Note: the PDK is modified. The flow below ran on ASAP7 with modified .lib files, in which the cells' delays, pin capacitances and power were randomly rescaled. The results are therefore not those of the original ASAP7. The other PDK files (.lef, .gds, wire RC) are unchanged.

File: src/rtl/ctrl_pkg.sv
// ctrl_pkg: opcodes, ALUOp encodings and the control bundle shared by the pipelined control unit
package ctrl_pkg;
  localparam logic [5:0] OP_RTYPE = 6'd0;
  localparam logic [5:0] OP_LW = 6'd35;
  localparam logic [5:0] OP_SW = 6'd43;
  localparam logic [5:0] OP_BEQ = 6'd4;
  localparam logic [5:0] OP_BNE = 6'd5;
  localparam logic [5:0] OP_ADDI = 6'd8;
  localparam logic [1:0] ALU_ADD = 2'b00;
  localparam logic [1:0] ALU_SUB = 2'b01;
  localparam logic [1:0] ALU_FUNCT = 2'b10;
  typedef struct packed {
    logic reg_dst;
    logic alu_src;
    logic [1:0] alu_op;
    logic branch;
    logic branch_ne;
    logic mem_read;
    logic mem_write;
    logic reg_write;
    logic mem_to_reg;
  } ctrl_bundle_t;
  localparam ctrl_bundle_t BUBBLE = '0;
endpackage

File: src/rtl/ctrl_decoder.sv
// ctrl_decoder: combinational opcode (valid, opcode) to control bundle (bundle) plus legality flag (legal)
module ctrl_decoder
  import ctrl_pkg::*;
#(
  parameter int OPCODE_W = 6,
  parameter bit BNE_EN = 1'b1,
  parameter bit ADDI_EN = 1'b1
) (
  input  logic                valid,
  input  logic [OPCODE_W-1:0] opcode,
  output ctrl_bundle_t        bundle,
  output logic                legal
);
  always_comb begin
    bundle = BUBBLE;
    legal = 1'b1;
    case (opcode)
      OPCODE_W'(OP_RTYPE): begin
        bundle.reg_dst = 1'b1;
        bundle.reg_write = 1'b1;
        bundle.alu_op = ALU_FUNCT;
      end
      OPCODE_W'(OP_LW): begin
        bundle.alu_src = 1'b1;
        bundle.mem_read = 1'b1;
        bundle.mem_to_reg = 1'b1;
        bundle.reg_write = 1'b1;
        bundle.alu_op = ALU_ADD;
      end
      OPCODE_W'(OP_SW): begin
        bundle.alu_src = 1'b1;
        bundle.mem_write = 1'b1;
        bundle.alu_op = ALU_ADD;
      end
      OPCODE_W'(OP_BEQ): begin
        bundle.branch = 1'b1;
        bundle.alu_op = ALU_SUB;
      end
      OPCODE_W'(OP_BNE): begin
        bundle.branch = BNE_EN;
        bundle.branch_ne = BNE_EN;
        bundle.alu_op = BNE_EN ? ALU_SUB : ALU_ADD;
        legal = BNE_EN;
      end
      OPCODE_W'(OP_ADDI): begin
        bundle.alu_src = ADDI_EN;
        bundle.reg_write = ADDI_EN;
        bundle.alu_op = ALU_ADD;
        legal = ADDI_EN;
      end
      default: legal = 1'b0;
    endcase
    if (!valid) bundle = BUBBLE;
  end
endmodule

File: src/rtl/pipelined_control_unit.sv
// pipelined_control_unit: ID decode carried through ID/EX, EX/MEM, MEM/WB with load-use stall, MEM branch flush and saturating stall/flush counters
module pipelined_control_unit
  import ctrl_pkg::*;
#(
  parameter int OPCODE_W = 6,
  parameter int REG_W = 5,
  parameter int CNT_W = 16,
  parameter bit BNE_EN = 1'b1,
  parameter bit ADDI_EN = 1'b1
) (
  input  logic                clk,
  input  logic                reset,
  input  logic                id_valid,
  input  logic [OPCODE_W-1:0] id_opcode,
  input  logic [REG_W-1:0]    id_rs,
  input  logic [REG_W-1:0]    id_rt,
  input  logic                ex_zero,
  output logic                ex_reg_dst,
  output logic                ex_alu_src,
  output logic [1:0]          ex_alu_op,
  output logic                mem_mem_read,
  output logic                mem_mem_write,
  output logic                wb_reg_write,
  output logic                wb_mem_to_reg,
  output logic                pc_write,
  output logic                ifid_write,
  output logic                flush,
  output logic                branch_taken,
  output logic                illegal_op,
  output logic [CNT_W-1:0]    stall_count,
  output logic [CNT_W-1:0]    flush_count
);
  ctrl_bundle_t id_b, idex_b;
  logic id_legal, uses_rt, stall, hold;
  logic idex_valid;
  logic [REG_W-1:0] idex_rt;
  logic exmem_valid, exmem_branch, exmem_branch_ne, exmem_mem_read, exmem_mem_write;
  logic exmem_reg_write, exmem_mem_to_reg, exmem_zero;
  logic memwb_valid, memwb_reg_write, memwb_mem_to_reg;
  ctrl_decoder #(.OPCODE_W(OPCODE_W), .BNE_EN(BNE_EN), .ADDI_EN(ADDI_EN)) u_dec (
    .valid(id_valid),
    .opcode(id_opcode),
    .bundle(id_b),
    .legal(id_legal)
  );
  assign uses_rt = id_b.reg_dst | id_b.mem_write | id_b.branch;
  assign stall = idex_valid & idex_b.mem_read & id_valid & (idex_rt != '0) &
                 ((idex_rt == id_rs) | ((idex_rt == id_rt) & uses_rt));
  assign branch_taken = exmem_valid & exmem_branch & (exmem_branch_ne ? ~exmem_zero : exmem_zero);
  assign flush = branch_taken;
  assign hold = stall & ~flush;
  assign pc_write = ~hold;
  assign ifid_write = ~hold;
  assign illegal_op = id_valid & ~id_legal & ~stall & ~flush;
  assign ex_reg_dst = idex_valid & idex_b.reg_dst;
  assign ex_alu_src = idex_valid & idex_b.alu_src;
  assign ex_alu_op = idex_valid ? idex_b.alu_op : 2'b00;
  assign mem_mem_read = exmem_valid & exmem_mem_read;
  assign mem_mem_write = exmem_valid & exmem_mem_write;
  assign wb_reg_write = memwb_valid & memwb_reg_write;
  assign wb_mem_to_reg = memwb_valid & memwb_mem_to_reg;
  always_ff @(posedge clk or posedge reset) begin
    if (reset) begin
      idex_valid <= 1'b0;
      idex_b <= BUBBLE;
      idex_rt <= '0;
      exmem_valid <= 1'b0;
      {exmem_branch, exmem_branch_ne, exmem_mem_read, exmem_mem_write} <= '0;
      {exmem_reg_write, exmem_mem_to_reg, exmem_zero} <= '0;
      {memwb_valid, memwb_reg_write, memwb_mem_to_reg} <= '0;
      stall_count <= '0;
      flush_count <= '0;
    end else begin
      idex_valid <= id_valid & id_legal & ~stall & ~flush;
      idex_b <= (stall | flush) ? BUBBLE : id_b;
      idex_rt <= id_rt;
      exmem_valid <= idex_valid & ~flush;
      exmem_branch <= idex_b.branch;
      exmem_branch_ne <= idex_b.branch_ne;
      exmem_mem_read <= idex_b.mem_read;
      exmem_mem_write <= idex_b.mem_write;
      exmem_reg_write <= idex_b.reg_write;
      exmem_mem_to_reg <= idex_b.mem_to_reg;
      exmem_zero <= ex_zero;
      memwb_valid <= exmem_valid;
      memwb_reg_write <= exmem_reg_write;
      memwb_mem_to_reg <= exmem_mem_to_reg;
      if (hold && !(&stall_count)) stall_count <= stall_count + CNT_W'(1);
      if (flush && !(&flush_count)) flush_count <= flush_count + CNT_W'(1);
    end
  end
endmodule

File: config.mk
export PLATFORM = asap7
export DESIGN_NAME = pipelined_control_unit
export DESIGN_NICKNAME = d
export VERILOG_FILES = /design/src/rtl/ctrl_pkg.sv /design/src/rtl/ctrl_decoder.sv /design/src/rtl/pipelined_control_unit.sv
export SDC_FILE = /design/constraint.sdc
export NUM_CORES = 1
export LEC_CHECK = 0
export ABC_AREA = 1
export BC_NLDM_LIB_FILES = /design/modified/asap7sc7p5t_AO_RVT_FF_nldm_211120.lib /design/modified/asap7sc7p5t_INVBUF_RVT_FF_nldm_220122.lib /design/modified/asap7sc7p5t_OA_RVT_FF_nldm_211120.lib /design/modified/asap7sc7p5t_SIMPLE_RVT_FF_nldm_211120.lib /design/modified/asap7sc7p5t_SEQ_RVT_FF_nldm_220123.lib
export BUFFER_PORTS_ARGS = -buffer_cell BUFx3_ASAP7_75t_R
export CORE_UTILIZATION = 40
export CORNER = BC
export CTS_CLUSTER_SIZE = 25
export DETAILED_ROUTE_END_ITERATION = 10
export GPL_TIMING_DRIVEN = 1
export MAX_ROUTING_LAYER = M5
export SETUP_SLACK_MARGIN = 40.0
export SLEW_MARGIN = 0
export SYNTH_ARGS = -nofsm -noshare
export SYNTH_HDL_FRONTEND = slang
export SYNTH_HIERARCHICAL = 1
export SYNTH_MINIMUM_KEEP_SIZE = 0
export SYNTH_SLANG_ARGS = --single-unit
File: constraint.sdc
# times in ps, capacitances in fF
create_clock -name clk -period 270 [get_ports clk]
set_clock_uncertainty 20 [all_clocks]
set_input_delay 13.5 -clock clk [delete_from_list [all_inputs] [get_ports clk]]
set_output_delay 13.5 -clock clk [all_outputs]
set_load 0.5 [all_outputs]
File: asap7_excerpts/config.mk
# From asap7/config.mk (excerpt)
# A value set with ?= is a default, which the design's own settings replace.
export DONT_USE_CELLS          = *x1p*_ASAP7* *xp*_ASAP7*
export DONT_USE_CELLS          += SDF* ICG*
export MIN_ROUTING_LAYER       ?= M2
export MIN_CLK_ROUTING_LAYER   ?= M4
export MAX_ROUTING_LAYER       ?= M7
File: asap7_excerpts/tech.lef
# From asap7/lef/asap7_tech_1x_201209.lef (excerpt)
LAYER M2
  TYPE ROUTING ;
  DIRECTION HORIZONTAL ;
  WIDTH 0.018 ;
  PITCH 0.045 0.036 ;
END M2
LAYER M3
  TYPE ROUTING ;
  DIRECTION VERTICAL ;
  PITCH 0.036 ;
  WIDTH 0.018 ;
END M3
LAYER M4
  TYPE ROUTING ;
  DIRECTION HORIZONTAL ;
  PITCH 0.048 ;
  WIDTH 0.024 ;
END M4
LAYER M5
  TYPE ROUTING ;
  DIRECTION VERTICAL ;
  PITCH 0.048 ;
  WIDTH 0.024 ;
END M5
LAYER M6
  TYPE ROUTING ;
  DIRECTION HORIZONTAL ;
  PITCH 0.064 ;
  WIDTH 0.032 ;
END M6
LAYER M7
  TYPE ROUTING ;
  DIRECTION VERTICAL ;
  PITCH 0.064 ;
  WIDTH 0.032 ;
  TYPE ROUTING ;
  DIRECTION VERTICAL ;
END M7
# From asap7/lef/asap7sc7p5t_28_R_1x_220121a.lef (excerpt)
SITE asap7sc7p5t
  CLASS CORE ;
  SIZE 0.054 BY 0.270 ;
END asap7sc7p5t
File: asap7_excerpts/setRC.tcl
# From asap7/setRC.tcl (excerpt)
# Resistance in kohm and capacitance in fF, per um of wire. Final timing uses extracted values instead.
set_layer_rc -layer M2 -resistance 4.62311E-02 -capacitance 1.84542E-01
set_layer_rc -layer M3 -resistance 3.63251E-02 -capacitance 1.53955E-01
set_layer_rc -layer M4 -resistance 2.03083E-02 -capacitance 1.89434E-01
set_layer_rc -layer M5 -resistance 1.93005E-02 -capacitance 1.71593E-01
set_layer_rc -layer M6 -resistance 1.18619E-02 -capacitance 1.76146E-01
set_layer_rc -layer M7 -resistance 1.25311E-02 -capacitance 1.47030E-01
set_wire_rc -signal -resistance 3.23151E-02 -capacitance 1.73323E-01
set_wire_rc -clock -resistance 5.13971E-02 -capacitance 1.44549E-01
File: asap7_excerpts/modified/cells.lib
/* modified .lib (not the original values) */
/* An excerpt, not the whole library; the values are the modified ones that the flow read. It holds,
   for a selection of cell families, the type with the most total area after synthesis (run 1). Some
   cells of the worst setup path after synthesis (run 1) are included. Some of that path's arcs have
   their delay table, with only the index points near the path's slews and loads. Further tables are
   examples, with their first few index points only. All files have the units and conditions of the
   first. Other cells, attributes and tables are omitted. */
/* /design/modified/asap7sc7p5t_AO_RVT_FF_nldm_211120.lib (modified) */
library (asap7sc7p5t_AO_RVT_FF_nldm_211120) {
  delay_model : table_lookup;
  capacitive_load_unit (1,ff);
  leakage_power_unit : "1pW";
  time_unit : "1ps";
  voltage_unit : "1V";
  nom_voltage : 0.77;
  lu_table_template (delay_template_7x7_x1) {
    variable_1 : input_net_transition;
    variable_2 : total_output_net_capacitance;
  }
  cell (AOI21x1_ASAP7_75t_R) {
    area : 0.11664;
    leakage_power () {
      value : 147.85;
    }
    pin (Y) {
      direction : output;
      function : "(!A1 * !B) + (!A2 * !B)";
      timing () {
        related_pin : "A1";
        timing_sense : negative_unate;
        timing_type : combinational;
        cell_rise (delay_template_7x7_x1) {
          index_1 ("5, 10");
          index_2 ("5.76, 11.52");
          values ( \
            "19.5509, 33.7407", \
            "20.6881, 34.9331" \
          );
        }
      }
    }
    pin (A1) {
      direction : input;
      capacitance : 1.37617;
      rise_capacitance : 1.35784;
      fall_capacitance : 1.37617;
    }
    pin (A2) {
      direction : input;
      capacitance : 1.20964;
      rise_capacitance : 1.20861;
      fall_capacitance : 1.20964;
    }
    pin (B) {
      direction : input;
      capacitance : 1.3782;
      rise_capacitance : 1.3782;
      fall_capacitance : 1.37543;
    }
  }
}
/* /design/modified/asap7sc7p5t_INVBUF_RVT_FF_nldm_220122.lib (modified) */
library (asap7sc7p5t_INVBUF_RVT_FF_nldm_211120) {
  lu_table_template (delay_template_7x7_x1) {
    variable_1 : input_net_transition;
    variable_2 : total_output_net_capacitance;
  }
  cell (BUFx2_ASAP7_75t_R) {
    area : 0.0729;
    leakage_power () {
      value : 146.994;
    }
    pin (Y) {
      direction : output;
      function : "A";
    }
    pin (A) {
      direction : input;
      capacitance : 0.721303;
      rise_capacitance : 0.721303;
      fall_capacitance : 0.720883;
    }
  }
  cell (BUFx6f_ASAP7_75t_R) {
    area : 0.1458;
    pin (Y) {
      direction : output;
      function : "A";
      timing () {
        related_pin : "A";
        timing_sense : positive_unate;
        timing_type : combinational;
        cell_fall (delay_template_7x7_x1) {
          index_1 ("10, 20, 40");
          index_2 ("2.88, 5.76, 11.52, 23.04");
          values ( \
            "12.9641, 14.5346, 17.2127, 21.9192", \
            "15.9474, 17.5422, 20.1712, 24.8751", \
            "20.2291, 21.9123, 24.6632, 29.4686" \
          );
        }
      }
    }
    pin (A) {
      direction : input;
      capacitance : 1.66645;
      rise_capacitance : 1.66645;
      fall_capacitance : 1.66203;
    }
  }
  cell (INVx1_ASAP7_75t_R) {
    area : 0.04374;
    leakage_power () {
      value : 43.7057;
    }
    pin (Y) {
      direction : output;
      function : "!A";
      timing () {
        related_pin : "A";
        timing_sense : negative_unate;
        timing_type : combinational;
        cell_rise (delay_template_7x7_x1) {
          index_1 ("5, 10");
          index_2 ("0.72, 1.44");
          values ( \
            "6.94988, 9.59248", \
            "8.92764, 11.8428" \
          );
        }
      }
    }
    pin (A) {
      direction : input;
      capacitance : 0.96404;
      rise_capacitance : 0.963986;
      fall_capacitance : 0.96404;
    }
  }
}
/* /design/modified/asap7sc7p5t_OA_RVT_FF_nldm_211120.lib (modified) */
library (asap7sc7p5t_OA_RVT_FF_nldm_211120) {
  lu_table_template (delay_template_7x7_x1) {
    variable_1 : input_net_transition;
    variable_2 : total_output_net_capacitance;
  }
  power_lut_template (power_template_7x7_x1) {
    variable_1 : input_transition_time;
    variable_2 : total_output_net_capacitance;
  }
  cell (OAI21x1_ASAP7_75t_R) {
    area : 0.11664;
    leakage_power () {
      value : 141.941;
    }
    pin (Y) {
      direction : output;
      function : "(!A1 * !A2) + (!B)";
      timing () {
        related_pin : "A2";
        timing_sense : negative_unate;
        timing_type : combinational;
        cell_rise (delay_template_7x7_x1) {
          index_1 ("10, 20");
          index_2 ("0.72, 1.44, 2.88, 5.76");
          values ( \
            "8.79694, 10.7015, 14.4116, 21.754", \
            "10.6223, 12.7978, 16.8088, 24.1873" \
          );
        }
      }
      internal_power () {
        related_pin : "B";
        when : "(!A1 * A2)";
        rise_power (power_template_7x7_x1) {
          index_1 ("5, 10");
          index_2 ("0.72, 1.44");
          values ( \
            "0.403498, 0.4113", \
            "0.39415, 0.398858" \
          );
        }
      }
    }
    pin (A1) {
      direction : input;
      capacitance : 1.26399;
      rise_capacitance : 1.26399;
      fall_capacitance : 1.24942;
    }
    pin (A2) {
      direction : input;
      capacitance : 1.1005;
      rise_capacitance : 1.09916;
      fall_capacitance : 1.1005;
    }
    pin (B) {
      direction : input;
      capacitance : 1.40647;
      rise_capacitance : 1.40584;
      fall_capacitance : 1.40647;
    }
  }
}
/* /design/modified/asap7sc7p5t_SIMPLE_RVT_FF_nldm_211120.lib (modified) */
library (asap7sc7p5t_SIMPLE_RVT_FF_nldm_250407) {
  lu_table_template (delay_template_7x7) {
    variable_1 : input_net_transition;
    variable_2 : total_output_net_capacitance;
  }
  power_lut_template (power_template_7x7) {
    variable_1 : input_transition_time;
    variable_2 : total_output_net_capacitance;
  }
  cell (AND2x2_ASAP7_75t_R) {
    area : 0.08748;
    cell_leakage_power : 134.343;
    leakage_power () {
      value : 134.343;
    }
    pin (Y) {
      direction : output;
      function : "(A * B)";
    }
    pin (A) {
      direction : input;
      capacitance : 0.786083;
      rise_capacitance : 0.786083;
      fall_capacitance : 0.770388;
    }
    pin (B) {
      direction : input;
      capacitance : 0.802045;
      rise_capacitance : 0.800833;
      fall_capacitance : 0.802045;
    }
  }
  cell (AND2x4_ASAP7_75t_R) {
    area : 0.1458;
    pin (Y) {
      direction : output;
      function : "(A * B)";
      timing () {
        related_pin : "A";
        timing_sense : positive_unate;
        timing_type : combinational;
        cell_rise (delay_template_7x7) {
          index_1 ("5, 10, 20");
          index_2 ("2.88, 5.76");
          values ( \
            "13.168, 15.4916", \
            "14.0744, 16.3985", \
            "15.6569, 17.9947" \
          );
        }
      }
    }
    pin (A) {
      direction : input;
      capacitance : 1.56832;
      rise_capacitance : 1.56832;
      fall_capacitance : 1.5369;
    }
    pin (B) {
      direction : input;
      capacitance : 1.51135;
      rise_capacitance : 1.50866;
      fall_capacitance : 1.51135;
    }
  }
  cell (NAND2x1_ASAP7_75t_R) {
    area : 0.08748;
    cell_leakage_power : 170.873;
    leakage_power () {
      value : 170.873;
    }
    pin (Y) {
      direction : output;
      function : "(!A) + (!B)";
      timing () {
        related_pin : "A";
        timing_sense : negative_unate;
        timing_type : combinational;
        cell_fall (delay_template_7x7) {
          index_1 ("5, 10");
          index_2 ("0.72, 1.44");
          values ( \
            "5.10234, 6.4523", \
            "5.87405, 7.37278" \
          );
        }
      }
      internal_power () {
        related_pin : "B";
        rise_power (power_template_7x7) {
          index_1 ("5, 10");
          index_2 ("0.72, 1.44, 2.88");
          values ( \
            "0.251222, 0.274667, 0.296119", \
            "0.22913, 0.24947, 0.27313" \
          );
        }
      }
    }
    pin (A) {
      direction : input;
      capacitance : 1.31636;
      rise_capacitance : 1.31636;
      fall_capacitance : 1.27528;
    }
    pin (B) {
      direction : input;
      capacitance : 1.31827;
      rise_capacitance : 1.31631;
      fall_capacitance : 1.31827;
    }
  }
  cell (NOR2x1_ASAP7_75t_R) {
    area : 0.08748;
    cell_leakage_power : 97.7093;
    leakage_power () {
      value : 97.7093;
    }
    pin (Y) {
      direction : output;
      function : "(!A * !B)";
      timing () {
        related_pin : "B";
        timing_sense : negative_unate;
        timing_type : combinational;
        cell_rise (delay_template_7x7) {
          index_1 ("10, 20");
          index_2 ("1.44, 2.88");
          values ( \
            "13.5793, 19.0738", \
            "17.1396, 23.5705" \
          );
        }
      }
    }
    pin (A) {
      direction : input;
      capacitance : 1.50343;
      rise_capacitance : 1.4528;
      fall_capacitance : 1.50343;
    }
    pin (B) {
      direction : input;
      capacitance : 1.52378;
      rise_capacitance : 1.52378;
      fall_capacitance : 1.52108;
    }
  }
  cell (OR2x2_ASAP7_75t_R) {
    area : 0.08748;
    cell_leakage_power : 136.703;
    leakage_power () {
      value : 136.703;
    }
    pin (Y) {
      direction : output;
      function : "(A) + (B)";
    }
    pin (A) {
      direction : input;
      capacitance : 0.562637;
      rise_capacitance : 0.550281;
      fall_capacitance : 0.562637;
    }
    pin (B) {
      direction : input;
      capacitance : 0.560601;
      rise_capacitance : 0.560601;
      fall_capacitance : 0.560042;
    }
  }
  cell (OR3x1_ASAP7_75t_R) {
    area : 0.08748;
    pin (Y) {
      direction : output;
      function : "(A) + (B) + (C)";
      timing () {
        related_pin : "A";
        timing_sense : positive_unate;
        timing_type : combinational;
        cell_fall (delay_template_7x7) {
          index_1 ("5, 10");
          index_2 ("1.44, 2.88");
          values ( \
            "17.2733, 20.8459", \
            "18.2997, 21.8778" \
          );
        }
      }
    }
    pin (A) {
      direction : input;
      capacitance : 0.640621;
      rise_capacitance : 0.640621;
      fall_capacitance : 0.639418;
    }
    pin (B) {
      direction : input;
      capacitance : 0.600923;
      rise_capacitance : 0.589431;
      fall_capacitance : 0.600923;
    }
    pin (C) {
      direction : input;
      capacitance : 0.633343;
      rise_capacitance : 0.6205;
      fall_capacitance : 0.633343;
    }
  }
  cell (TIEHIx1_ASAP7_75t_R) {
    area : 0.04374;
    cell_leakage_power : 1.41835;
    leakage_power () {
      value : 1.41835;
    }
    pin (H) {
      direction : output;
      function : "1";
    }
  }
  cell (XOR2x2_ASAP7_75t_R) {
    area : 0.16038;
    cell_leakage_power : 198.727;
    leakage_power () {
      value : 198.727;
    }
    pin (Y) {
      direction : output;
      function : "(A * !B) + (!A * B)";
      timing () {
        related_pin : "A";
        timing_sense : non_unate;
        timing_type : combinational;
        cell_rise (delay_template_7x7) {
          index_1 ("5, 10");
          index_2 ("1.44, 2.88, 5.76");
          values ( \
            "35.6758, 39.6685, 46.4653", \
            "37.9419, 41.9411, 48.7365" \
          );
        }
      }
    }
    pin (A) {
      direction : input;
      capacitance : 1.07549;
      rise_capacitance : 0.992217;
      fall_capacitance : 1.07549;
    }
    pin (B) {
      direction : input;
      capacitance : 1.16828;
      rise_capacitance : 1.16828;
      fall_capacitance : 1.16122;
    }
  }
}
/* /design/modified/asap7sc7p5t_SEQ_RVT_FF_nldm_220123.lib (modified) */
library (asap7sc7p5t_SEQ_RVT_FF_nldm_220123) {
  lu_table_template (delay_template_7x7) {
    variable_1 : input_net_transition;
    variable_2 : total_output_net_capacitance;
  }
  power_lut_template (passive_power_template_7x1) {
    variable_1 : input_transition_time;
  }
  cell (DFFASRHQNx1_ASAP7_75t_R) {
    area : 0.37908;
    leakage_power () {
      value : 434.73;
    }
    pin (QN) {
      direction : output;
      function : "IQN";
      timing () {
        related_pin : "CLK";
        timing_sense : non_unate;
        timing_type : rising_edge;
        cell_rise (delay_template_7x7) {
          index_1 ("5, 10, 20");
          index_2 ("0.72, 1.44, 2.88");
          values ( \
            "31.0329, 33.9997, 38.8965", \
            "32.3056, 35.2808, 40.1801", \
            "34.5801, 37.5557, 42.4545" \
          );
        }
      }
    }
    pin (CLK) {
      direction : input;
      capacitance : 0.588688;
      rise_capacitance : 0.588688;
      fall_capacitance : 0.588461;
      internal_power () {
        when : "(!D * !RESETN * !SETN * !QN)";
        rise_power (passive_power_template_7x1) {
          index_1 ("5, 10");
          values ( \
            "0.284325, 0.280211" \
          );
        }
      }
    }
    pin (D) {
      direction : input;
      capacitance : 0.729412;
      rise_capacitance : 0.729412;
      fall_capacitance : 0.725998;
    }
    pin (RESETN) {
      direction : input;
      capacitance : 0.939404;
      rise_capacitance : 0.939404;
      fall_capacitance : 0.936355;
    }
    pin (SETN) {
      direction : input;
      capacitance : 1.36242;
      rise_capacitance : 1.35967;
      fall_capacitance : 1.36242;
    }
    ff (IQN,IQNN) {
      clear : "!SETN";
      clocked_on : "CLK";
      next_state : "!D";
      preset : "!RESETN";
    }
  }
}
# results with the modified .lib
Word-level counts from Yosys, hierarchy flattened:

Cells that the tools add are included.

* $add $sub $neg: 2
* $mul: 0
* div/mod/pow operators: 0
* magnitude comparators: 0
* equal/unequal tests: 7
* shift-type cells: 0
* mux-type cells: 13
* bitwise logic cells: 30
* reductions and logical operators: 12

Operators by type and width (count)
* $add A16 B1 Y16 const B: 2
* $reduce_and A16 Y1: 2
* $and A1 B1 Y1: 21
* $mux W10: 2
* $eq A6 B3 Y1 const B: 2
* $eq A6 B6 Y1 const B: 2
* $eq A5 B5 Y1: 2
* $mux W1: 9
* $eq A6 B4 Y1 const B: 1
* $logic_not A6 Y1: 1
* $reduce_or A3 Y1: 2
* $reduce_or A6 Y1: 1
* $not A1 Y1: 5
* $reduce_bool A5 Y1: 1
* $or A1 B1 Y1: 4
* $pmux W2 S2: 1
* $logic_and A1 B1 Y1: 2
* $logic_not A1 Y1: 2
* $mux W2: 1
* $reduce_or A2 Y1: 1

* register bits after elaboration: 59
* bits in latches: 0
* bits in writable memories: 0
* memory bits (read-only): 0
* input port bits: 20
* output and inout port bits: 45
* logic and storage cells: 88
* memories: 0

Logic depth before layout (Yosys ltp):

Gate-level depths: netlist (run 1).

* depth in word-level cells: 12
* depth in mapped cells: 12
* depth with buffers taken out: 11

Hierarchy:

The synthesis (run 1) kept the hierarchy.

By module, submodules not included
* pipelined_control_unit: times used 1, cells each 355, area each 48.756 sq um
* ctrl_decoder: times used 1, cells each 35, area each 3.149 sq um

Worst setup path after synthesis (run 1):

No wires, ideal clock.

* path kind: input port to flip-flop
* start point: input port id_opcode[5]
* end point: register stall_count[3]
* library setup time: 12.2 ps
* data arrival time: 207.6 ps
* slack: 30.2 ps
* cell stages on the path: 12
* buffers on the path: 2
* cells stage by stage: OR2x4 > OR3x1 > NOR2x1 > BUFx2 > OR3x1 > NAND2x1 > OR3x1 > AOI21x1 > NAND2x2 > BUFx6f > OAI21x1 > AND2x4

RTL lines
* start, declared: line pipelined_control_unit.sv:14 `input logic [OPCODE_W-1:0] id_opcode,`
* end signal, assigned: line pipelined_control_unit.sv:88 `if (hold && !(&stall_count)) stall_count <= stall_count + CNT_W'(1);`
* end, declared: line pipelined_control_unit.sv:30 `output logic [CNT_W-1:0] stall_count,`

Worst setup path after layout (run 1):

* start point: register idex_rt[1]
* end point: output port illegal_op

* longest elaborated chain between the ends: 7
* elaborated cells between the ends (all ways): 10
* classes of those cells: eq/ne (2); bitwise (7); reduce/logical (1)

Ends and longest elaborated chain
* start, declared: line pipelined_control_unit.sv:36 `logic [REG_W-1:0] idex_rt;`
* start signal, assigned: line pipelined_control_unit.sv:76 `idex_rt <= id_rt;`
* $eq A5 B5 Y1: line pipelined_control_unit.sv:48 `((idex_rt == id_rs) | ((idex_rt == id_rt) & uses_rt));`
* $and A1 B1 Y1: line pipelined_control_unit.sv:48
* $or A1 B1 Y1: line pipelined_control_unit.sv:48
* $and A1 B1 Y1 (*): line pipelined_control_unit.sv:47 `assign stall = idex_valid & idex_b.mem_read & id_valid & (idex_rt != '0) &`
* $not A1 Y1 (*): line pipelined_control_unit.sv:54 `assign illegal_op = id_valid & ~id_legal & ~stall & ~flush;`
* $and A1 B1 Y1 (*) (2 in series): line pipelined_control_unit.sv:54
* end, declared: line pipelined_control_unit.sv:29 `output logic illegal_op,`

Mark *: on every way between the ends. The rest lies on a longest branch, timed or not.

Cells and area after synthesis (run 1), for the excerpt's cell types:

Instances and area
* DFFASRHQNx1: count 59, area 22.366 sq um
* NAND2x1: count 58, area 5.074 sq um
* OAI21x1: count 25, area 2.916 sq um
* OR2x2: count 33, area 2.887 sq um
* INVx1: count 54, area 2.362 sq um
* AND2x2: count 18, area 1.575 sq um
* NOR2x1: count 17, area 1.487 sq um
* XOR2x2: count 9, area 1.443 sq um
* AOI21x1: count 11, area 1.283 sq um
* AND2x4: count 6, area 0.875 sq um
* OR3x1: count 9, area 0.787 sq um
* BUFx2: count 8, area 0.583 sq um
* BUFx6f: count 2, area 0.292 sq um
* TIEHIx1: count 1, area 0.044 sq um
* types not in the excerpt (19): count 80, area 7.932 sq um
* all cells: count 390, area 51.905 sq um

Worst setup path after synthesis (run 1), arc by arc:

No wires, ideal clock.

* path kind: input port to flip-flop
* arrival at the input port: 13.5 ps

Arc by arc
* OR2x4: arc A -> Y, edges fall -> fall, input slew 0.0 ps, output load 3.68 fF, arc delay 19.2 ps
* OR3x1: arc A -> Y, edges fall -> fall, input slew 9.9 ps, output load 2.29 fF, arc delay 20.4 ps
* NOR2x1: arc B -> Y, edges fall -> rise, input slew 13.6 ps, output load 1.57 fF, arc delay 15.4 ps
* BUFx2: arc A -> Y, edges rise -> rise, input slew 20.5 ps, output load 3.00 fF, arc delay 19.1 ps
* OR3x1: arc C -> Y, edges rise -> rise, input slew 11.9 ps, output load 1.32 fF, arc delay 12.3 ps
* NAND2x1: arc A -> Y, edges rise -> fall, input slew 9.0 ps, output load 0.63 fF, arc delay 5.5 ps
* OR3x1: arc C -> Y, edges fall -> fall, input slew 5.9 ps, output load 1.38 fF, arc delay 18.7 ps
* AOI21x1: arc A1 -> Y, edges fall -> rise, input slew 9.9 ps, output load 7.01 fF, arc delay 23.8 ps
* NAND2x2: arc B -> Y, edges rise -> fall, input slew 44.2 ps, output load 5.00 fF, arc delay 15.0 ps
* BUFx6f: arc A -> Y, edges fall -> fall, input slew 19.9 ps, output load 11.13 fF, arc delay 20.0 ps
* OAI21x1: arc A2 -> Y, edges fall -> rise, input slew 12.7 ps, output load 1.57 fF, arc delay 11.6 ps
* AND2x4: arc A -> Y, edges rise -> rise, input slew 16.2 ps, output load 0.73 fF, arc delay 13.3 ps

* data arrival time: 207.6 ps
* required time: 237.8 ps
* slack: 30.2 ps

# results with the modified .lib
==> flow_summary.json, run 1 <==
{
  "status": "finished clean",
  "vdd_drop_max_v": 0.002705,
  "setup_viol": 0,
  "coreArea_sq_um": 125.5,
  "power.total_uw": 505.3,
  "avgSynthCellArea_sq_um": 0.1331,
  "crit_path_max_fanout": 2,
  "layout.area.seq_sq_um": 22.37,
  "critPathArrivalTime_ps": 212,
  "crit_path_end": "illegal_op",
  "vias_per_cell": 5.615,
  "cts_buffers": 9,
  "whs_ps": 3.707,
  "clkTransAtPathRegs_ps": 17,
  "top_regs": "flush_count (16), stall_count (16), idex_b (10)",
  "synth_top_area_cell": "DFFASRHQNx1",
  "clock_latency_ps": 47,
  "wl_m2_um": 380,
  "num_rows": 41,
  "critPathMaxStageDelay_ps": 38,
  "grt_pass1_vias": 3761,
  "period_needed_ps": 245.4,
  "r2r_slack_ps": 32,
  "synth_area_leaders": "DFFASRHQNx1 43%, NAND2x1 9.8%, OAI21x1 5.6%",
  "slew_headroom": 0.7813,
  "cp-startpoint": "idex_rt[1]",
  "hold_viol": 0,
  "cts.sinks": 59,
  "grt_pass1_wl_um": 1657,
  "start_util": 0.4135,
  "tightest_slew_ps": 69.98,
  "yosysWarnings": 33,
  "drive_gt1_frac": 0.4281,
  "overflow": 0,
  "synth-seq-area-share": 0.4309,
  "grt_max_degree": 25,
  "drtIter0Drc": 34,
  "track_usage": 0.09394,
  "setup_slack_ps": 24.58,
  "dr_total_vias": 3779,
  "cts_tree": "built",
  "cp.depth": 9,
  "m3_length_um": 495,
  "die_area_sq_um": 179.3,
  "start_kind": "flop",
  "syn_inst": 390,
  "cts-root-buf": "BUFx4",
  "dp_hpwl_um": 731.2,
  "end_kind": "output port",
  "synthesis.area_sq_um": 51.91,
  "dr_wl_m4_um": 55,
  "dp_slack_ps": 8.546,
  "routed_wl_um": 974,
  "nNetsFinal": 607,
  "r2r_cells": 10,
  "final_util": 0.5491,
  "drc_errors": 0,
  "htreeDepth": 3,
  "worstSetupPathType": "reg -> out",
  "portBuffers": 64,
  "cap_viol_max_count": 0,
  "reg2reg_to": "stall_count[4]",
  "nFillCells": 746,
  "num_io_pins": 65,
  "cp_num_buf_inv": 3,
  "pwr_density_cell_mw_per_mm2": 7331,
  "fp.dieH_um": 13.39,
  "place_congestion": 0.5997,
  "fin_crit_sh": 0.9090,
  "cts_max_path_buffers": 2,
  "drv_slew": 0,
  "ys_ff_latch": 59,
  "drtAntennaViolNets": 0,
  "drt_first_pass_iters": 3,
  "fmax_mhz": 4075,
  "antenna_cells": 0,
  "worstHoldPathType": "in -> reg",
  "cp_cell_sequence": "BUFx3, AND4x1, NAND2x1, NAND2x1, INVx1, OAI21x1, AND2x2, AND3x1, BUFx3",
  "syn2layout_area_growth_pct": 32.81,
  "critical_path.slowest_cell": "DFFASRHQNx1",
  "ys_types": 33,
  "p_leak_nw": 74.94,
  "yosys.area.top_type_share": 0.4309,
  "timing.rr.start": "idex_rt[1]",
  "path_delay_family": "simple AND/OR/NAND/NOR gates",
  "drt-wirelength-per-cell_um": 1.447,
  "multi_input_area_sq_um": 24.89,
  "rsz0062_at_grt": "yes",
  "die_w_um": 13.39,
  "timing.setup.tns_ps": 0,
  "cp.required_ps": 237
}
## repair_timing
action,in CTS,in global routing
gates cloned,1,0
endpoints found under the hold margin,30,0
endpoints found under the setup margin,19,16
hold buffers,54,0
setup buffers,17,0
gates resized for setup,2,2
pin swaps,9,5
## worst min-delay path by stage
stage	to	start	depth (start not counted)
6_report	idex_b[2]	id_valid	5
2_1_floorplan	exmem_zero	ex_zero	0
4_1_cts	idex_b[9]	id_opcode[0]	5
3_3_place_gp	exmem_zero	ex_zero	1
5_1_grt	exmem_zero	ex_zero	6
3_5_place_dp	exmem_zero	ex_zero	1
## per-stage QoR
| step | instances | instance area (sq um) |
|---|---|---|
| final | 673 | 68.93 |
| after global routing | 673 | 68.93 |
| after CTS | 673 | 68.88 |
| after detailed placement | 586 | 61.95 |
| after global placement | 586 | 61.95 |
| after floorplan | 448 | 54.51 |
## area by class of cell
class / count / area share
repair buffers: 142 / 0.1726
multi-input cells: 245 / 0.3610
well taps: 82 / 0.03469
clock inverters: 6 / 0.006557
clock buffers: 9 / 0.01332
flip-flops and latches: 59 / 0.3244
inverters: 71 / 0.04992
tie cells: 59 / 0.03744
## cells in the final DEF, fill, tap and decap left out, types with 17 or more instances in the layout
cell         instances
OAI21x1             25
BUFx3               83
TIEHIx1             59
INVx1               53
DFFASRHQNx1         59
NOR2x1              17
OR2x2               33
OR4x1               18
BUFx2               54
AND2x2              18
NAND2x1             59
## metal layers
| metal | global-route usage | part of all wire | vias to the layer above |
|---|---|---|---|
| M1 | - | - | 1551 |
| M2 | 0.1517 | 0.39 | 2024 |
| M3 | 0.1497 | 0.51 | 155 |
| M4 | 0.01939 | 0.056 | 49 |
| M5 | 0.03121 | 0.043 | 0 |
| M6 | - | 0 | 0 |
| M7 | - | 0 | - |
## kinds of logic after synthesis
| group | share of synthesized area |
|---|---|
| compound gates | 0.1034 |
| xor+xnor | 0.03090 |
| buf+inv | 0.09185 |
| flops | 0.4309 |
| other cells | 0.0008427 |
| simple gates | 0.3421 |
## power by group
group	leakage (nW)	total [mW]	switching [mW]	internal, mW
combinational	58.9	0.0789	0.0458	0.0330
clock	1.57	0.244	0.153	0.0906
sequential	14.4	0.183	0.00426	0.179
## Yosys cell counts, drive strengths merged
master and instances:
AND2 24, AND3 15, AND4 1, AO21 4, AOI21 11, AOI211 2
AOI22 1, BUF 15, DFFASRHQN 59, INV 71, NAND2 61, NAND3 1
NOR2 19, OA21 2, OA211 1, OAI21 25, OR2 34, OR3 9
OR4 19, OR5 5, TIEHI 1, XNOR2 1, XOR2 9
## worst register-to-register path, stage delays in order, from the launching register on
cell and delay [ps]:
DFFASRHQNx1 38, BUFx3 16, AND4x1 22, NAND2x1 8, NAND2x1 12, BUFx3 14
AOI21x1 10, BUFx3 18, NAND2x1 33, OR2x2 22, AND2x4 12
No activity file was read; power rests on OpenSTA's default activity.
==> inputs of run 2 (changes only) <==
SETUP_SLACK_MARGIN = unset   (was 40.0)
SLEW_MARGIN = 20   (was 0)
# results with the modified .lib
==> run 2 against run 1 <==
Compared with the run above: combinational power fell by 3.7%; count of clock-buffer cells in the layout increased by 1; sequential share of layout area grew 0.65 points; die area unchanged; critical path type unchanged; clock power is 2% higher; register-to-register slack got worse by 14 ps; non-clock buffer count shrank 13; maximum frequency down 7.5%; worst setup slack got worse by 20 ps; largest cell class unchanged; wire length shrank 1.1%.
==> flow_summary.json, run 2 (synthesized netlist as in run 1, its figures left out) <==
{
  "nFillCells": 712,
  "vias_per_cell": 5.629,
  "overflow": 0,
  "ctsResizeCount": 0,
  "cts_max_path_buffers": 2,
  "drtAntennaViolNets": 0,
  "vdd_drop_max_v": 0.002372,
  "dp_hpwl_um": 717.7,
  "end_kind": "output port",
  "cp.required_ps": 237,
  "worstSetupPathType": "reg -> out",
  "grt_max_degree": 25,
  "tightest_slew_ps": 127.4,
  "slew_headroom": 0.6020,
  "die_area_sq_um": 179.3,
  "cts_tree": "built",
  "final_cell_mix": "74 x BUFx3, 59 x NAND2x1, 59 x DFFASRHQNx1, 59 x TIEHIx1, 54 x BUFx2",
  "dr_total_vias": 3715,
  "grt_pass1_wl_um": 1651,
  "drtIter0Drc": 145,
  "rsz0062_at_grt": "yes",
  "syn2layout_area_growth_pct": 30.20,
  "die_w_um": 13.39,
  "timing.rr.start": "idex_rt[1]",
  "final_common_cell": "BUFx3",
  "drt-wirelength-per-cell_um": 1.459,
  "grt_pass1_vias": 3752,
  "min-delay-start": "id_opcode[4]",
  "critPathArrivalTime_ps": 232,
  "worstHoldPathType": "in -> reg",
  "cp-startpoint": "idex_rt[1]",
  "dp_slack_ps": 4.696,
  "htreeDepth": 3,
  "crit_path_max_fanout": 4,
  "num_rows": 41,
  "period_needed_ps": 265.2,
  "cts-root-buf": "BUFx4",
  "start_kind": "flop",
  "layout.area.seq_sq_um": 22.37,
  "drt_first_pass_iters": 3,
  "status": "finished clean",
  "num_io_pins": 65,
  "drc_errors": 0,
  "place_congestion": 0.5651,
  "antenna_cells": 0,
  "portBuffers": 64,
  "multi_input_area_sq_um": 24.82,
  "hold_viol": 0,
  "clock_latency_ps": 47,
  "p_leak_nw": 71.26,
  "fmax_mhz": 3770,
  "setup_slack_ps": 4.775,
  "clkTransAtPathRegs_ps": 16,
  "cts.sinks": 59,
  "pwr_density_cell_mw_per_mm2": 7527,
  "track_usage": 0.09393,
  "coreArea_sq_um": 125.5,
  "routed_wl_um": 963,
  "top_regs": "flush_count (16), stall_count (16), idex_b (10)",
  "fp.dieH_um": 13.39,
  "cts_buffers": 9,
  "drv_slew": 0,
  "power.total_uw": 508.6,
  "cap_viol_max_count": 0,
  "setup_viol": 0,
  "drive_gt1_frac": 0.4135,
  "nNetsFinal": 594,
  "fin_crit_sh": 0.9823,
  "start_util": 0.4135
}
==> run 2: cell type report <==
cell class / count / share of cell area
Timing Repair Buffer: 129 / 0.1562
Clock buffer: 10 / 0.01618
Clock inverter: 5 / 0.004962
Sequential cell: 59 / 0.3310
Tap cell: 82 / 0.03538
Multi-Input combinational cell: 245 / 0.3672
Tie cell: 59 / 0.03819
Inverter: 71 / 0.05092
==> run 2: worst paths after layout <==
check	to	slack, ps	cells past startpoint
max in group asynchronous	idex_b[3]	158	5
worst min-delay path	idex_b[4]	5	6
worst min register to register	exmem_branch	8	1
min in group asynchronous	stall_count[13]	5	4
worst max-delay path	illegal_op	5	9
worst max register to register	stall_count[8]	17	9
==> run 2: metrics by stage <==
step	cells	hold WS (ps)	setup TNS (ps)	utilization	area, sq um
5_1_grt	660	2.475	-5.219	0.5383	67.58
3_3_place_gp	586	-4.597	0	0.4921	61.78
2_1_floorplan	448	-14.88	0	-	54.44
3_5_place_dp	586	-4.566	0	0.4921	61.78
4_1_cts	658	0.2922	0	0.5369	67.40
6_report	660	4.555	0	0.5383	67.58
==> run 2: repair_timing <==
action | 4_1_cts | 5_1_grt
hold endpoints to repair | 37 | 0
gates cloned | 1 | 0
endpoints found under the setup margin | 2 | 3
hold buffers | 54 | 0
setup buffers | 2 | 2
pin swaps | 1 | 1
==> run 2: critical path: stages (launching register included) <==
cell	delay, ps
DFFASRHQNx1	49
BUFx3	19
AND4x1	22
NAND2x1	8
NAND2x1	12
INVx1	13
OAI21x1	11
AND2x2	18
AND3x1	18
BUFx3	12
==> run 2: power breakdown <==
part | internal (mW) | switching [mW]
logic | 0.0315 | 0.0444
clock network | 0.104 | 0.144
registers | 0.179 | 0.00541
total | 0.315 | 0.194
==> run 2: metal layers <==
| metal | routed length [um] | up-vias | part of all wire | track usage |
|---|---|---|---|---|
| M1 | - | 1524 | - | - |
| M2 | 386 | 2009 | 0.40 | 0.1566 |
| M5 | 37 | 0 | 0.038 | 0.02748 |
| M3 | 484 | 135 | 0.50 | 0.1447 |
| M7 | 0 | - | 0 | - |
| M4 | 54 | 47 | 0.056 | 0.02407 |
| M6 | 0 | 0 | 0 | - |
==> inputs of run 3 (changes only) <==
BUFFER_PORTS_ARGS = -buffer_cell BUFx4_ASAP7_75t_R   (was -buffer_cell BUFx3_ASAP7_75t_R)
# results with the modified .lib
==> run 3 against run 2 <==
Compared with the run above: via count shrank 0.57%; clock power barely moved; non-clock buffer count shrank 7; cell area grew 0.60%; power up 0.21%; maximum frequency grew 1.9%; final cell count decreased by 0.91%; first-iteration DRC count down 60%; wire length is 2.3% lower; register-to-register slack improved by 17 ps; sequential power about the same; worst hold slack lost 1.7 ps.
==> flow_summary.json, run 3 (synthesized netlist as in run 1, its figures left out) <==
{
  "status": "finished clean",
  "fp.dieH_um": 13.39,
  "drt_first_pass_iters": 2,
  "grt_max_degree": 60,
  "p_sw_uw": 205.1,
  "p_leak_nw": 72.53,
  "timing.setup.tns_ps": 0,
  "syn2layout_area_growth_pct": 30.98,
  "track_usage": 0.09100,
  "num_io_pins": 65,
  "crit_path_max_fanout": 5,
  "die_w_um": 13.39,
  "grt_pass1_wl_um": 1589,
  "critPathArrivalTime_ps": 227,
  "vdd_drop_max_v": 0.002744,
  "cts_max_path_buffers": 2,
  "tightest_slew_ps": 161.7,
  "reg2reg_to": "stall_count[0]",
  "wl_m2_um": 385,
  "cts_tree": "built",
  "routed_wl_um": 941,
  "setup_slack_ps": 9.769,
  "hold-path-endpoint": "idex_b[8]",
  "vias_per_cell": 5.648,
  "cts.sinks": 59,
  "dr_wl_m4_um": 56,
  "portBuffers": 64,
  "grt_pass1_vias": 3557,
  "internal_power_uw": 304.5,
  "slew_headroom": 0.4947,
  "cp-startpoint": "idex_rt[1]",
  "final_cell_mix": "73 x BUFx4, 59 x NAND2x1, 59 x DFFASRHQNx1, 59 x TIEHIx1, 53 x INVx1",
  "dp_slack_ps": 14.53,
  "r2r_slack_ps": 34,
  "cts_buffers": 9,
  "period_needed_ps": 260.2,
  "holdPathStages": 6,
  "dr_total_vias": 3694,
  "drv_slew": 0,
  "drc_errors": 0,
  "hold_viol": 0,
  "cp.required_ps": 237,
  "fin_crit_sh": 0.9638,
  "timing.rr.start": "stall_count[9]",
  "end_kind": "output port",
  "nNetsFinal": 587,
  "whs_ps": 2.826,
  "pwr_density_cell_mw_per_mm2": 7497,
  "setup_viol": 0,
  "die_area_sq_um": 179.3,
  "top_regs": "flush_count (16), stall_count (16), idex_b (10)",
  "cap_viol_max_count": 0,
  "rsz0062_at_grt": "no",
  "drtAntennaViolNets": 0,
  "clock_latency_ps": 48,
  "drive_gt1_frac": 0.4073,
  "fmax_mhz": 3843,
  "power.total_uw": 509.7,
  "num_rows": 41,
  "drt-wirelength-per-cell_um": 1.439,
  "coreArea_sq_um": 125.5,
  "ctsResizeCount": 0,
  "worstHoldPathType": "in -> reg",
  "antenna_cells": 0,
  "clkPwrFrac": 0.493,
  "m3_length_um": 459,
  "clkTransAtPathRegs_ps": 17,
  "drtIter0Drc": 58,
  "cts-root-buf": "BUFx4",
  "min-delay-start": "id_opcode[1]",
  "place_congestion": 0.5506,
  "switching_share": 0.4024,
  "start_util": 0.4135,
  "nFillCells": 723,
  "final_common_cell": "BUFx4",
  "start_kind": "flop",
  "worstSetupPathType": "reg -> out",
  "dp_hpwl_um": 687.5,
  "htreeDepth": 3,
  "combPwrFrac": 0.145,
  "r2r_cells": 7,
  "overflow": 0,
  "pwr-share-seq": 0.361
}
[run 3: cell types whose count changed in the layout (fill, tap and decap cells not counted), sizes merged]
cell and change:
INV +1, BUF -7
[run 3: how the worst max path moves through the flow]
stage	end	slack, ps	cells after the start
2_1_floorplan	stall_count[3]	30	12
4_1_cts	illegal_op	0.8	8
5_1_grt	pc_write	0.9	8
3_3_place_gp	stall_count[5]	16	11
3_5_place_dp	stall_count[5]	15	11
6_report	pc_write	10	8
[run 3: per-layer routing]
metal / vias to the layer above / share of wire / global-route usage
M5: 0 / 0.043 / 0.03190
M6: 0 / 0 / -
M1: 1511 / - / -
M2: 2000 / 0.41 / 0.1497
M4: 48 / 0.060 / 0.02341
M7: - / 0 / -
M3: 135 / 0.49 / 0.1380
[run 3: repair_timing]
action / 4_1_cts / 5_1_grt
pin swaps: 1 / 1
hold buffers: 44 / 0
gates cloned: 1 / 0
hold endpoints to repair: 18 / 0
setup buffers: 2 / 5
setup endpoints to repair: 2 / 1
[run 3: area by class of cell]
type	instances	area [sq um]	share of cell area
Tie cell	59	2.581	0.03796
Tap cell	82	2.391	0.03517
Timing Repair Buffer	122	10.96	0.1613
Clock inverter	6	0.4374	0.006434
Multi-Input combinational cell	245	24.82	0.3650
Inverter	71	3.441	0.05061
Sequential cell	59	22.37	0.3290
Clock buffer	10	0.9914	0.01458
[run 3: critical path, cell delays in order, from the launching register on]
cell and delay (ps):
DFFASRHQNx1 52, BUFx3 20, NAND2x1 9, NAND2x1 6, OR2x2 13, OR3x1 18
AOI21x1 21, NAND2x2 13, BUFx4 23
[run 3: stage by stage]
| step | utilization | cell area, sq um | cells |
|---|---|---|---|
| final | 0.5416 | 67.99 | 654 |
| after global routing | 0.5416 | 67.99 | 654 |
| after CTS | 0.5381 | 67.55 | 649 |
| after detailed placement | 0.4991 | 62.65 | 586 |
| after global placement | 0.4991 | 62.65 | 586 |
| after floorplan | - | 54.44 | 448 |
[run 3: power groups by stage]
stage               Clock [mW]  Sequential (mW)  Combinational (mW)
floorplan                    0            0.189              0.0407
global placement             0            0.189              0.0592
detailed placement           0            0.190              0.0595
CTS                      0.256            0.184              0.0726
global route             0.269            0.184              0.0783
finish                   0.251            0.184              0.0741
